### config.mk
export PLATFORM = asap7
export DESIGN_NAME = adc_seq_reader
export DESIGN_NICKNAME = d
export VERILOG_FILES = /design/src/rtl/adc_seq_reader.sv
export SDC_FILE = /design/constraint.sdc
export NUM_CORES = 1
export LEC_CHECK = 0
export ABC_AREA = 1
export BUFFER_PORTS_ARGS = -buffer_cell BUFx4_ASAP7_75t_R
export CAP_MARGIN = 0
export CORE_ASPECT_RATIO = 0.6
export CORE_UTILIZATION = 40
export CORNER = BC
export CTS_CLUSTER_DIAMETER = 10
export DETAILED_ROUTE_END_ITERATION = 6
export HOLD_SLACK_MARGIN = 5.0
export MAX_ROUTING_LAYER = M5
export SYNTH_ARGS = -nofsm -noshare
export SYNTH_HDL_FRONTEND = slang
export SYNTH_SLANG_ARGS = --single-unit
### constraint.sdc
# times in ps, capacitances in fF
create_clock -name AD_clk -period 433 [get_ports AD_clk]
set_clock_uncertainty 15 [all_clocks]
set_input_delay 43.3 -clock AD_clk [delete_from_list [all_inputs] [get_ports AD_clk]]
set_output_delay 43.3 -clock AD_clk [all_outputs]
set_load 2 [all_outputs]
### src/rtl/adc_seq_reader.sv
// Multi-channel SAR ADC sequencer: convert, shift a sample out MSB first, step the mux, settle.
// Optional build macro ADC_SEQ_TEST_PATTERN_EN replaces adc_sdo data with an incrementing counter.
module adc_seq_reader #(
    parameter int NUM_CH        = 8,
    parameter int DATA_W        = 16,
    parameter int CONV_CYCLES   = 20,
    parameter int SCK_DIV       = 1,
    parameter int SETTLE_CYCLES = 2,
    localparam int CH_W = (NUM_CH > 1) ? $clog2(NUM_CH) : 1
) (
    input  logic              AD_clk,
    input  logic              reset_n,
    input  logic              run,
    input  logic              adc_sdo,
    output logic              adc_cnv,
    output logic              adc_sck,
    output logic              adc_step,
    output logic              adc_reset,
    output logic [DATA_W-1:0] sample_data,
    output logic [CH_W-1:0]   sample_ch,
    output logic              sample_valid,
    output logic              frame_done,
    output logic              busy
);

    typedef enum logic [2:0] {S_IDLE, S_CONV, S_SHIFT, S_STEP, S_SETTLE} state_e;

    localparam int CNT_MAX = (CONV_CYCLES > SETTLE_CYCLES) ? CONV_CYCLES : SETTLE_CYCLES;
    localparam int CNT_W   = $clog2(CNT_MAX + 1);
    localparam int DIV_W   = $clog2(SCK_DIV + 1);
    localparam int BIT_W   = $clog2(DATA_W + 1);

    localparam logic [CNT_W-1:0] CONV_LAST   = CNT_W'(CONV_CYCLES - 1);
    localparam logic [CNT_W-1:0] SETTLE_LAST = CNT_W'((SETTLE_CYCLES == 0) ? 0 : SETTLE_CYCLES - 1);
    localparam logic [DIV_W-1:0] DIV_LAST    = DIV_W'(SCK_DIV - 1);
    localparam logic [BIT_W-1:0] BIT_LAST    = BIT_W'(DATA_W - 1);
    localparam logic [CH_W-1:0]  CH_LAST     = CH_W'(NUM_CH - 1);

    state_e            state_q, state_d;
    logic              run_q;
    logic [CNT_W-1:0]  cnt_q, cnt_d;
    logic [DIV_W-1:0]  div_q, div_d;
    logic [BIT_W-1:0]  bit_q, bit_d;
    logic [CH_W-1:0]   ch_q, ch_d;
    logic              sck_q, sck_d;
    logic              cnv_q, cnv_d;
    logic              step_q, step_d;
    logic              rst_q, rst_d;
    logic              valid_q, valid_d;
    logic              frame_q, frame_d;
    logic              busy_q, busy_d;
    logic [DATA_W-1:0] data_q, data_d;
    logic [CH_W-1:0]   sch_q, sch_d;
`ifdef ADC_SEQ_TEST_PATTERN_EN
    logic [DATA_W-1:0] pat_q, pat_d;
`else
    logic [DATA_W-1:0] shreg_q, shreg_d;
`endif

    always_ff @(posedge AD_clk or negedge reset_n) begin
        if (!reset_n) begin
            state_q <= S_IDLE;
            run_q   <= 1'b0;
            cnt_q   <= '0;
            div_q   <= '0;
            bit_q   <= '0;
            ch_q    <= '0;
            sck_q   <= 1'b0;
            cnv_q   <= 1'b0;
            step_q  <= 1'b0;
            rst_q   <= 1'b0;
            valid_q <= 1'b0;
            frame_q <= 1'b0;
            busy_q  <= 1'b0;
            data_q  <= '0;
            sch_q   <= '0;
`ifdef ADC_SEQ_TEST_PATTERN_EN
            pat_q   <= '0;
`else
            shreg_q <= '0;
`endif
        end else begin
            // NOTE: sequential state uses non-blocking assignments so every register samples pre-edge values.
            state_q <= state_d;
            run_q   <= run;
            cnt_q   <= cnt_d;
            div_q   <= div_d;
            bit_q   <= bit_d;
            ch_q    <= ch_d;
            sck_q   <= sck_d;
            cnv_q   <= cnv_d;
            step_q  <= step_d;
            rst_q   <= rst_d;
            valid_q <= valid_d;
            frame_q <= frame_d;
            busy_q  <= busy_d;
            data_q  <= data_d;
            sch_q   <= sch_d;
`ifdef ADC_SEQ_TEST_PATTERN_EN
            pat_q   <= pat_d;
`else
            shreg_q <= shreg_d;
`endif
        end
    end

    always_comb begin
        // NOTE: every variable gets a default first so no latch is inferred.
        state_d = state_q;
        cnt_d   = cnt_q;
        div_d   = div_q;
        bit_d   = bit_q;
        ch_d    = ch_q;
        sck_d   = sck_q;
        data_d  = data_q;
        sch_d   = sch_q;
        valid_d = 1'b0;
        frame_d = 1'b0;
        step_d  = 1'b0;
        rst_d   = 1'b0;
`ifdef ADC_SEQ_TEST_PATTERN_EN
        pat_d   = pat_q;
`else
        shreg_d = shreg_q;
`endif
        case (state_q)
            S_IDLE: begin
                ch_d = '0;
                if (run_q) begin
                    state_d = S_CONV;
                    cnt_d   = '0;
                end
            end
            S_CONV: begin
                if (cnt_q == CONV_LAST) begin
                    state_d = S_SHIFT;
                    cnt_d   = '0;
                    div_d   = '0;
                    bit_d   = '0;
                    sck_d   = 1'b0;
                end else begin
                    cnt_d = cnt_q + 1'b1;
                end
            end
            S_SHIFT: begin
                if (div_q == DIV_LAST) begin
                    div_d = '0;
                    sck_d = ~sck_q;
                    // End of a high phase: take the bit the ADC has been presenting.
                    if (sck_q) begin
`ifndef ADC_SEQ_TEST_PATTERN_EN
                        shreg_d = {shreg_q[DATA_W-2:0], adc_sdo};
`endif
                        if (bit_q == BIT_LAST) begin
                            state_d = S_STEP;
                            valid_d = 1'b1;
                            sch_d   = ch_q;
                            frame_d = (ch_q == CH_LAST);
`ifdef ADC_SEQ_TEST_PATTERN_EN
                            data_d  = pat_q;
                            pat_d   = pat_q + 1'b1;
`else
                            data_d  = {shreg_q[DATA_W-2:0], adc_sdo};
`endif
                        end else begin
                            bit_d = bit_q + 1'b1;
                        end
                    end
                end else begin
                    div_d = div_q + 1'b1;
                end
            end
            S_STEP: begin
                if (ch_q == CH_LAST) begin
                    rst_d = 1'b1;
                    ch_d  = '0;
                end else begin
                    step_d = 1'b1;
                    ch_d   = ch_q + 1'b1;
                end
                if (SETTLE_CYCLES != 0) begin
                    state_d = S_SETTLE;
                    cnt_d   = '0;
                end else if (run_q) begin
                    state_d = S_CONV;
                    cnt_d   = '0;
                end else if (ch_d == '0) begin
                    state_d = S_IDLE;
                end else begin
                    state_d = S_SETTLE;
                    cnt_d   = SETTLE_LAST;
                end
            end
            S_SETTLE: begin
                if (cnt_q != SETTLE_LAST) begin
                    cnt_d = cnt_q + 1'b1;
                end else if (run_q) begin
                    state_d = S_CONV;
                    cnt_d   = '0;
                end else if (ch_q != '0) begin
                    // Stopping mid-frame: rewind the mux, then one more settle cycle before IDLE.
                    rst_d = 1'b1;
                    ch_d  = '0;
                end else begin
                    state_d = S_IDLE;
                end
            end
            default: state_d = S_IDLE;
        endcase
        cnv_d  = (state_d == S_CONV);
        busy_d = (state_d != S_IDLE);
    end

    assign adc_cnv      = cnv_q;
    assign adc_sck      = sck_q;
    assign adc_step     = step_q;
    assign adc_reset    = rst_q;
    assign sample_data  = data_q;
    assign sample_ch    = sch_q;
    assign sample_valid = valid_q;
    assign frame_done   = frame_q;
    assign busy         = busy_q;

endmodule

Word-level counts from Yosys, hierarchy flattened
Cells that the tools add are included.

cells by class
  shift operators = 0
  bitwise operators = 2
  multiplexer cells = 43
  div/mod/pow operators = 0
  add/subtract/negate cells = 4
  reduce and logical (&&, ||, !) cells = 12
  eq/ne operators = 16
  multiply operators = 0
  order comparisons = 0

operators with widths
  cell                   count
  $mux W3                12
  $mux W5                7
  $pmux W5 S4            1
  $mux W1                17
  $pmux W3 S5            1
  $ne A2 B2 Y1 const B   7
  $add A5 B1 Y5 const B  2
  $pmux W5 S2            1
  $pmux W3 S3            1
  $reduce_bool A3 Y1     3
  $reduce_and A4 Y1      2
  $eq A3 B1 Y1 const B   2
  $eq A3 B2 Y1 const B   2
  $eq A3 B3 Y1 const B   2
  $pmux W1 S2            3
  $reduce_and A3 Y1      2
  $eq A5 B4 Y1 const B   1
  $eq A5 B5 Y1 const B   1
  $ne A5 B1 Y1 const B   1
  $reduce_and A5 Y1      1
  $reduce_bool A4 Y1     1
  $add A3 B1 Y3 const B  1
  $logic_not A3 Y1       1
  $not A1 Y1             2
  3 further kinds        3

word-level totals
  bits in writable memories = 0
  memories kept = 0
  bits in read-only memories = 0
  flip-flop bits (word level) = 59
  bits in latches = 0
  output and inout bits = 26
  input bits = 4

Longest topological paths before layout
Gate-level depths: netlist (run 1).

  word-level depth = 6
  mapped depth = 8
  mapped depth without buffers = 7

Least setup slack after synthesis (run 1)
Ideal clock, no wire load.

  kind = register to register
  from = register bit_q[0]
  to = register data_q[10] (netlist: sample_data[10])
  path slack = 240.9 ps
  stages on the path, launching flop included = 7
  buffers on the path = 1
  library setup time = 14.6 ps
  data arrival time = 162.5 ps
  required time = 403.4 ps
  path through = DFFASRHQNx1 > NOR2x2 > NAND2x2 > NOR2x2 > NAND2x2 > BUFx4f > OA21x2

on the way
  word-level cells in the longest chain between the ends = 2

ends and longest elaborated chain
  element                      RTL line  text
  start: declaration           43        logic [BIT_W-1:0] bit_q, bit_d;
  start signal: assignment     88        bit_q <= bit_d;
  $eq A5 B4 Y1                 154       if (bit_q == BIT_LAST) begin
  $reduce_and A4 Y1 (no line)  -
  end signal: assignment       97        data_q <= data_d;
  end: declaration             52        logic [DATA_W-1:0] data_q, data_d;

Every way passes these cells.
A chain may end at the register's enable or synchronous reset.

Worst setup path in the final report (run 1)
  from = register state_q[1]
  to = register data_q[5] (netlist: sample_data[5])

on the way
  word-level cells in the longest chain between the ends = 2

ends and longest elaborated chain
  element                      RTL line  text
  start: declaration           39        state_e state_q, state_d;
  start signal: assignment     84        state_q <= state_d;
  $eq A3 B2 Y1                 126       case (state_q)
  $reduce_and A4 Y1 (no line)  -

Every way passes these cells.

==> impl_metrics.yaml, run 1 <==
clocking:
  cts_buffers: 9
  cts_setup_buffers: 0
  cts_sinks: 58
  clkLatencyLatePin_ps: 46
  cts.path.max_buffers: 2
  cts.htree.levels: 3
  holdBufCountCts: 4
  cts.repair.resized: 0
  root_buffer: "BUFx4"
  clkTransAtPathRegs_ps: 17
  cts_tree: "built"
run_status:
  status: "complete, no violations"
placement:
  dp_worst_setup_slack_ps: 145
  dp_hpwl_um: 488
  io_buffers: 29
  gp_congestion: 0.554
synth:
  synthesis.area_um2: 43.2
  synth_top_area_share_pct: 50.9
  synth_compound_area_share_pct: 14.5
  ys.flop_type: "DFFASRHQNx1"
  synthXorXnorAreaFrac_pct: 1.11
  postSynth.asyncResetShare_pct: 100
  ys_top_cells_by_area: "DFFASRHQNx1, NOR2x1, NAND2x1"
  synthSimpleGateAreaFrac_pct: 24.5
  ys_seq_elements: 58
  synth_top_cell_by_area: "DFFASRHQNx1"
  synth_cell_types: 28
  yosys_warnings: 1
  synth_adder_area_share_pct: 0
  yosys-top-cells-count: "INVx1, DFFASRHQNx1, NOR2x1"
  synth.most_common_cell: "INVx1"
  syn_area_per_cell_um2: 0.146
  ys_seq_area_share_pct: 50.9
  synth_comb_area_leader: "simple AND/OR/NAND/NOR gates"
  synthCells: 297
layout:
  syn_to_final_growth_pct: 19.2
  nNetsFinal: 393
  num_antenna_cells: 0
  fill_cells: 553
  layout-drive-gt1-share_pct: 21.8
  post-route-util_pct: 49.1
detailed_routing:
  firstDrtPassIters: 3
  vias: 2616
  vias_per_cell: 5.79
  drtIter0Drc: 74
  drc: 0
  wirelength_um: 682
  ant_nets: 0
  routedWlPerCell_um: 1.51
critical_path:
  arrival_ps: 309
  cp-start-kind: "flip-flop"
  required_ps: 450
  slowest_stage: "NAND2x2"
  crit_type: "flip-flop to flip-flop"
  cp_slowest_stage_delay_ps: 78
  cp-end-kind: "flip-flop"
  cpMostUsedCell: "NAND2x2"
  crit_fanout: 37
  crit_path_cell_trace: "INVx4 > NAND2x2 > NOR3x2 > NAND2x2 > OA21x2"
worst_hold_path:
  hold_class: "primary input to async pin"
power:
  peakVddDrop_v: 0.00242
  power.density_nw_per_um2: 10500
  power_uw: 543
  p_leak_uw: 0.0247
global_route:
  grt_pass1_wl_um: 1150
  overflow: 0
  grt_max_degree: 59
  grtUsageTotal_pct: 7.68
  grt_pass1_vias: 2414
die:
  start_util_pct: 41.2
  fp-row-count: 29
  io_pins: 30
  core_um2: 105
  die_x_um: 15.4
  die_area_um2: 155
  fp.dieH_um: 10.1
timing:
  relSlewSlack_pct: 52.6
  clock.fmax_ghz: 3.42
  setup_ws_ps: 141
  rsz0062_at_grt: "false"
  whs_ps: 3.69
  setup_viol: 0
  maxSlewViolCount: 0
  finalSetupTns_ps: 0
  min_period_over_period_pct: 67.4
  worst_pin_slew_ps: 152
  layout_min_cycle_time_ps: 292
  final_hold_viol_count: 0
job:
  drv_cap: 0
[registers in the layout (all words and copies together), names as in the netlist, 3 cells and up]
signal       cells
bit_q            5
ch_q             3
cnt_q            5
sample_ch        3
sample_data     16
shreg_q         15
state_q          3
[stage by stage]
| stage | instances | instance area [um^2] |
|---|---|---|
| CTS | 452 | 51.5 |
| global placement | 432 | 49.3 |
| floorplan | 354 | 45.7 |
| global route | 452 | 51.5 |
| detailed placement | 432 | 49.3 |
| finish | 452 | 51.5 |
[routing by layer]
| layer | wire [um] | up-vias | track usage, % |
|---|---|---|---|
| M1 | - | 1026 | - |
| M2 | 326 | 1479 | 14.4 |
| M3 | 301 | 85 | 10.4 |
| M4 | 37 | 26 | 2.50 |
| M5 | 16 | 0 | 1.79 |
| M6 | 0 | 0 | - |
| M7 | 0 | - | - |
[critical path: cells and delay by family, from the launching register on]
family | cells | cell delay (ps)
DFF | 1 | 60
and+or+nand+nor | 3 | 136
buffers and inverters | 1 | 11
AOI/OAI and AO/OA | 1 | 32
[area by class of cell]
type | count | area (um^2) | area share (%)
sequential | 58 | 22.0 | 42.7
multi-input combinational | 167 | 17.3 | 33.6
timing repair buffer | 33 | 3.25 | 6.31
inverter | 62 | 2.78 | 5.41
tie | 58 | 2.54 | 4.92
tap | 58 | 1.69 | 3.28
clock buffer | 12 | 1.56 | 3.03
clock inverter | 4 | 0.379 | 0.736
[logic make-up (layout without fill, tap and decap cells)]
kind of cell    Yosys count  after routing
simple gates            103            103
flops                    58             58
other cells               1             58
compound gates           61             61
buf+inv                  71            111
xor+xnor                  3              3
[final timing paths]
kind                                                   end  cells past startpoint  slack [ps]                  from
min in group AD_clk                        run_q$_DFF_PN0_                      3           9                   run
worst min register to register         ch_q[2]$_DFFE_PN0P_                      1          28   ch_q[2]$_DFFE_PN0P_
worst max-delay path            sample_data[5]$_DFFE_PN0P_                      5         141  state_q[1]$_DFF_PN0_
worst max register to register  sample_data[5]$_DFFE_PN0P_                      5         141  state_q[1]$_DFF_PN0_
worst min-delay path                  cnt_q[3]$_DFFE_PN0P_                      2           4               reset_n
max in group asynchronous           shreg_q[3]$_DFFE_PN0P_                      2         358               reset_n
[cell usage in the layout (no fill, tap or decap), types with 4 or more instances in the layout]
master / instances
INVx1: 60
TIEHIx1: 58
AO21x1: 22
BUFx4: 38
NAND2x2: 7
AOI21x1: 10
OAI21x1: 13
OA21x2: 15
DFFASRHQNx1: 58
NOR2x2: 5
BUFx2: 4
AND3x1: 5
NOR2x1: 37
NAND2x1: 36
[power breakdown]
group | switching, uW | internal (uW) | total (uW)
clock network | 83.3 | 97.1 | 180
registers | 31.8 | 162 | 194
logic | 104 | 65.0 | 169
No activity file was read; power rests on OpenSTA's default activity.
==> inputs of run 2 (changes only) <==
Clock period 433 ps to 250 ps, I/O delays scaled along.
==> run 2 against run 1 <==
Effect of this change: sequential share of layout area shrank 0.44 points; critical endpoint is now sample_data[4]$_DFFE_PN0P_; clock power up 68%; critical path type unchanged; first-iteration DRC count is 49% lower; non-clock buffer count is 7 higher.
==> impl_metrics.yaml, run 2 (same netlist as run 1, synthesis figures left out) <==
power:
  peakVddDrop_v: 0.00447
  p_leak_uw: 0.0253
  power.density_nw_per_um2: 17900
  power_uw: 934
timing:
  setup_ws_ps: 38.1
  clock.fmax_ghz: 4.72
  relSlewSlack_pct: 39.2
  final_hold_viol_count: 0
  maxSlewViolCount: 0
  layout_min_cycle_time_ps: 212
  setup_viol: 0
  rsz0062_at_grt: "false"
  finalSetupTns_ps: 0
  min_period_over_period_pct: 84.8
  worst_pin_slew_ps: 195
die:
  die_x_um: 15.4
  start_util_pct: 41.2
  fp.dieH_um: 10.1
  io_pins: 30
  fp-row-count: 29
  die_area_um2: 155
  core_um2: 105
global_route:
  grtUsageTotal_pct: 7.62
  grt_max_degree: 59
  grt_pass1_vias: 2512
  grt_pass1_wl_um: 1150
  overflow: 0
critical_path:
  critPathLaunch: "state_q[1]$_DFF_PN0_"
  cp-start-kind: "flip-flop"
  reg2reg_from: "state_q[1]$_DFF_PN0_"
  cp-end-kind: "flip-flop"
  crit_fanout: 16
  required_ps: 266
  arrival_ps: 228
  r2r_end: "sample_data[4]$_DFFE_PN0P_"
  ff2ff_setup_slack_ps: 38
  ff2ff_path_depth: 7
  crit_type: "flip-flop to flip-flop"
  endpoint: "sample_data[4]$_DFFE_PN0P_"
clocking:
  clkLatencyLatePin_ps: 46
  root_buffer: "BUFx4"
  cts_tree: "built"
  cts.path.max_buffers: 2
  cts_sinks: 58
  cts.repair.resized: 0
  cts.htree.levels: 3
  holdBufCountCts: 8
  cts_buffers: 9
  clkTransAtPathRegs_ps: 16
  cts_setup_buffers: 0
detailed_routing:
  routedWlPerCell_um: 1.48
  ant_nets: 0
  wirelength_um: 678
  firstDrtPassIters: 2
  vias_per_cell: 5.75
  drtIter0Drc: 38
  drc: 0
  vias: 2640
run_status:
  status: "complete, no violations"
layout:
  final_cell_mix: "INVx1, DFFASRHQNx1, TIEHIx1"
  mostFrequentLayoutCell: "INVx1"
  largest_reg_flops: 16
  syn_to_final_growth_pct: 20.4
  nNetsFinal: 400
  layout-drive-gt1-share_pct: 23.2
  num_antenna_cells: 0
placement:
  dp_hpwl_um: 497
  io_buffers: 29
  gp_congestion: 0.567
  dp_worst_setup_slack_ps: 40.0
job:
  drv_cap: 0
worst_hold_path:
  hold_class: "primary input to flip-flop"
run 2: critical path: stages (launching register included):
cell	delay [ps]
DFFASRHQNx1	60
INVx4	13
NAND2x2	12
NOR3x2	16
NAND2x2	24
BUFx6f	27
NAND2x1	10
OA21x2	17
run 2: layout make-up:
class                   count  area [um^2]
clock buffers              13         1.63
clock inverters             3        0.233
fillers                   547         52.8
inverters                  62         2.78
multi-input cells         167         17.3
flip-flops and latches     58         22.0
well taps                  58         1.69
tie cells                  58         2.54
repair buffers             40         3.86
run 2: how the worst min path moves through the flow:
stage / from / endpoint / slack, ps / depth (start not counted)
2_1_floorplan: reset_n / adc_cnv$_DFF_PN0_ / -7 / 0
3_3_place_gp: run / run_q$_DFF_PN0_ / 16 / 1
3_5_place_dp: run / run_q$_DFF_PN0_ / 16 / 1
4_1_cts: adc_sdo / sample_data[0]$_DFFE_PN0P_ / 7 / 4
5_1_grt: adc_sdo / sample_data[0]$_DFFE_PN0P_ / 6 / 4
6_report: adc_sdo / sample_data[0]$_DFFE_PN0P_ / 8 / 4
run 2: per-layer routing:
metal | vias up | wire, um | GRT usage [%] | share of wire (%)
M1 | 1040 | - | - | -
M2 | 1474 | 323 | 14.1 | 48
M3 | 102 | 292 | 10.2 | 43
M4 | 24 | 45 | 2.91 | 6.6
M5 | 0 | 16 | 1.62 | 2.4
M6 | 0 | 0 | - | 0
M7 | - | 0 | - | 0
run 2: power breakdown:
part	leakage (uW)	internal [uW]	total, uW	switching, uW
clock network	0.00150	168	302	134
registers	0.00597	280	335	54.5
logic	0.0179	114	296	183
run 2: metrics by stage:
| stage | cell area [um^2] | hold slack (ps) | utilization (%) | std cells |
|---|---|---|---|---|
| finish | 52.1 | 7.96 | 49.6 | 459 |
| global route | 52.1 | 5.57 | 49.6 | 459 |
| CTS | 52.1 | 6.85 | 49.6 | 459 |
| detailed placement | 49.6 | 16.3 | 47.3 | 435 |
| global placement | 49.6 | 16.3 | 47.3 | 435 |
| floorplan | 45.7 | -6.90 | - | 354 |
==> inputs of run 3 (changes only) <==
Clock period 250 ps to 220 ps, I/O delays scaled along.
==> run 3 against run 2 <==
Effect of this change: design area is 1.0% higher; global-route usage is 0.14 points higher; largest power group unchanged; hold slack worse by 0.62 ps; count of clock-buffer cells in the layout is 2 higher; register-to-register slack worse by 28 ps; sequential cell count stayed put; die area stayed put; utilization is 0.50 points higher; combinational power is 21% higher; critical path depth stayed put.
==> impl_metrics.yaml, run 3 (same netlist as run 1, synthesis figures left out) <==
detailed_routing:
  wirelength_um: 690
  ant_nets: 0
  routedWlPerCell_um: 1.49
  vias_per_cell: 5.75
  firstDrtPassIters: 3
  vias: 2656
  drc: 0
  drtIter0Drc: 67
timing:
  clock.fmax_ghz: 4.77
  layout_min_cycle_time_ps: 210
  relSlewSlack_pct: 38.3
  min_period_over_period_pct: 95.4
  rsz0062_at_grt: "false"
  finalSetupTns_ps: 0
  worst_pin_slew_ps: 198
  maxSlewViolCount: 0
  final_hold_viol_count: 0
  setup_viol: 0
worst_hold_path:
  min-delay-start: "adc_sdo"
  hold_path_depth: 4
  hold_class: "primary input to flip-flop"
  hold_end: "sample_data[0]$_DFFE_PN0P_"
critical_path:
  reg2reg_from: "state_q[1]$_DFF_PN0_"
  crit_path_cell_trace: "INVx4 > NAND2x2 > NOR3x2 > BUFx3 > NOR2x1 > AO21x1 > BUFx2"
  crit_fanout: 27
  slowest_stage: "DFFASRHQNx1"
  timing.critical_path.buf_inv: 3
  path_delay_family: "buffers and inverters"
  ff2ff_setup_slack_ps: 10
  cp_slowest_stage_delay_ps: 59
  arrival_ps: 227
  ff2ff_path_depth: 7
  r2r_end: "shreg_q[0]$_DFFE_PN0P_"
  required_ps: 237
  cp-end-kind: "flip-flop"
  cp-start-kind: "flip-flop"
  critPathLaunch: "state_q[1]$_DFF_PN0_"
  crit_type: "flip-flop to flip-flop"
global_route:
  grt_pass1_wl_um: 1180
  grt_max_degree: 59
  grt_pass1_vias: 2472
  grtUsageTotal_pct: 7.76
  overflow: 0
power:
  p_switching_uw: 415
  p_comb_share_pct: 32.4
  p_sw_share_pct: 37.7
  seqPwrFrac_pct: 33.8
  p_int_uw: 687
  peakVddDrop_v: 0.00473
  clkPwrFrac_pct: 33.7
  p_leak_uw: 0.0260
  power.density_nw_per_um2: 21000
placement:
  gp_congestion: 0.580
  dp_hpwl_um: 499
  place_area_um2: 49.9
  io_buffers: 29
  dpl.cell_count: 438
clocking:
  cts_tree: "built"
  clkLatencyLatePin_ps: 46
  cts.path.max_buffers: 2
  cts_buffers: 9
  cts.htree.levels: 3
  cts_sinks: 58
  clkTransAtPathRegs_ps: 14
  root_buffer: "BUFx4"
layout:
  fill_cells: 580
  ff_latch_area_um2: 22.0
  multi_input_area_um2: 17.3
  nNetsFinal: 404
  post-route-util_pct: 50.1
  layout-drive-gt1-share_pct: 23.8
  finalInstanceArea_um2: 52.6
  num_antenna_cells: 0
  final_cell_mix: "INVx1, DFFASRHQNx1, TIEHIx1"
  mostFrequentLayoutCell: "INVx1"
  syn_to_final_growth_pct: 21.7
  largest_reg_flops: 16
  fin_cells: 462
die:
  fp-row-count: 29
  io_pins: 30
  die_area_um2: 155
  fp.dieH_um: 10.1
  die_x_um: 15.4
  start_util_pct: 41.2
  core_um2: 105
job:
  drv_cap: 0
run_status:
  status: "complete, no violations"
-- run 3: worst register-to-register path: cells and delay by family (launching register included) --
| kind | cells | stage delay (ps) |
|---|---|---|
| buffers and inverters | 3 | 62 |
| flip-flops | 1 | 59 |
| AND/OR/NAND/NOR | 3 | 49 |
| AO/OA/AOI/OAI | 1 | 13 |
-- run 3: power by group through the flow --
stage | clock, uW | sequential [uW] | combinational (uW)
global route | 387 | 376 | 376
CTS | 376 | 373 | 358
detailed placement | 0 | 379 | 353
floorplan | 0 | 363 | 319
global placement | 0 | 380 | 350
finish | 372 | 373 | 358
-- run 3: layout make-up --
class	count	area share, %
multi-input cells	167	32.9
tie cells	58	4.83
repair buffers	44	8.10
inverters	62	5.30
flip-flops and latches	58	41.8
well taps	58	3.22
clock buffers	15	3.80
-- run 3: layer usage --
metal  GRT usage, %  vias to the layer above  wire [um]
M5             1.76                        0         16
M6                -                        0          0
M3             10.1                       90        290
M7                -                        -          0
M2             14.7                     1493        330
M1                -                     1047          -
M4             2.85                       26         53
-- run 3: worst max path at each step --
stage | slack, ps | depth (start not counted) | end
global route | 5 | 7 | shreg_q[0]$_DFFE_PN0P_
finish | 10 | 7 | shreg_q[0]$_DFFE_PN0P_
detailed placement | 20 | 7 | sample_data[7]$_DFFE_PN0P_
global placement | 24 | 7 | bit_q[2]$_DFFE_PN0P_
CTS | 10 | 7 | shreg_q[0]$_DFFE_PN0P_
floorplan | 28 | 6 | sample_data[10]$_DFFE_PN0P_
-- run 3: stage by stage --
step           power (uW)  setup WS [ps]  hold WS [ps]
2_1_floorplan         681           27.9         -9.90
3_3_place_gp          730           23.5          13.3
3_5_place_dp          733           19.7          13.3
4_1_cts              1110           10.4          5.53
5_1_grt              1140           4.81          5.76
6_report             1100           10.2          7.35
-- run 3: what timing repair did --
action / 4_1_cts / 5_1_grt
gates resized for setup: 0 / 0
endpoints found under the hold margin: 61 / 0
setup buffers: 0 / 0
hold buffers: 9 / 0
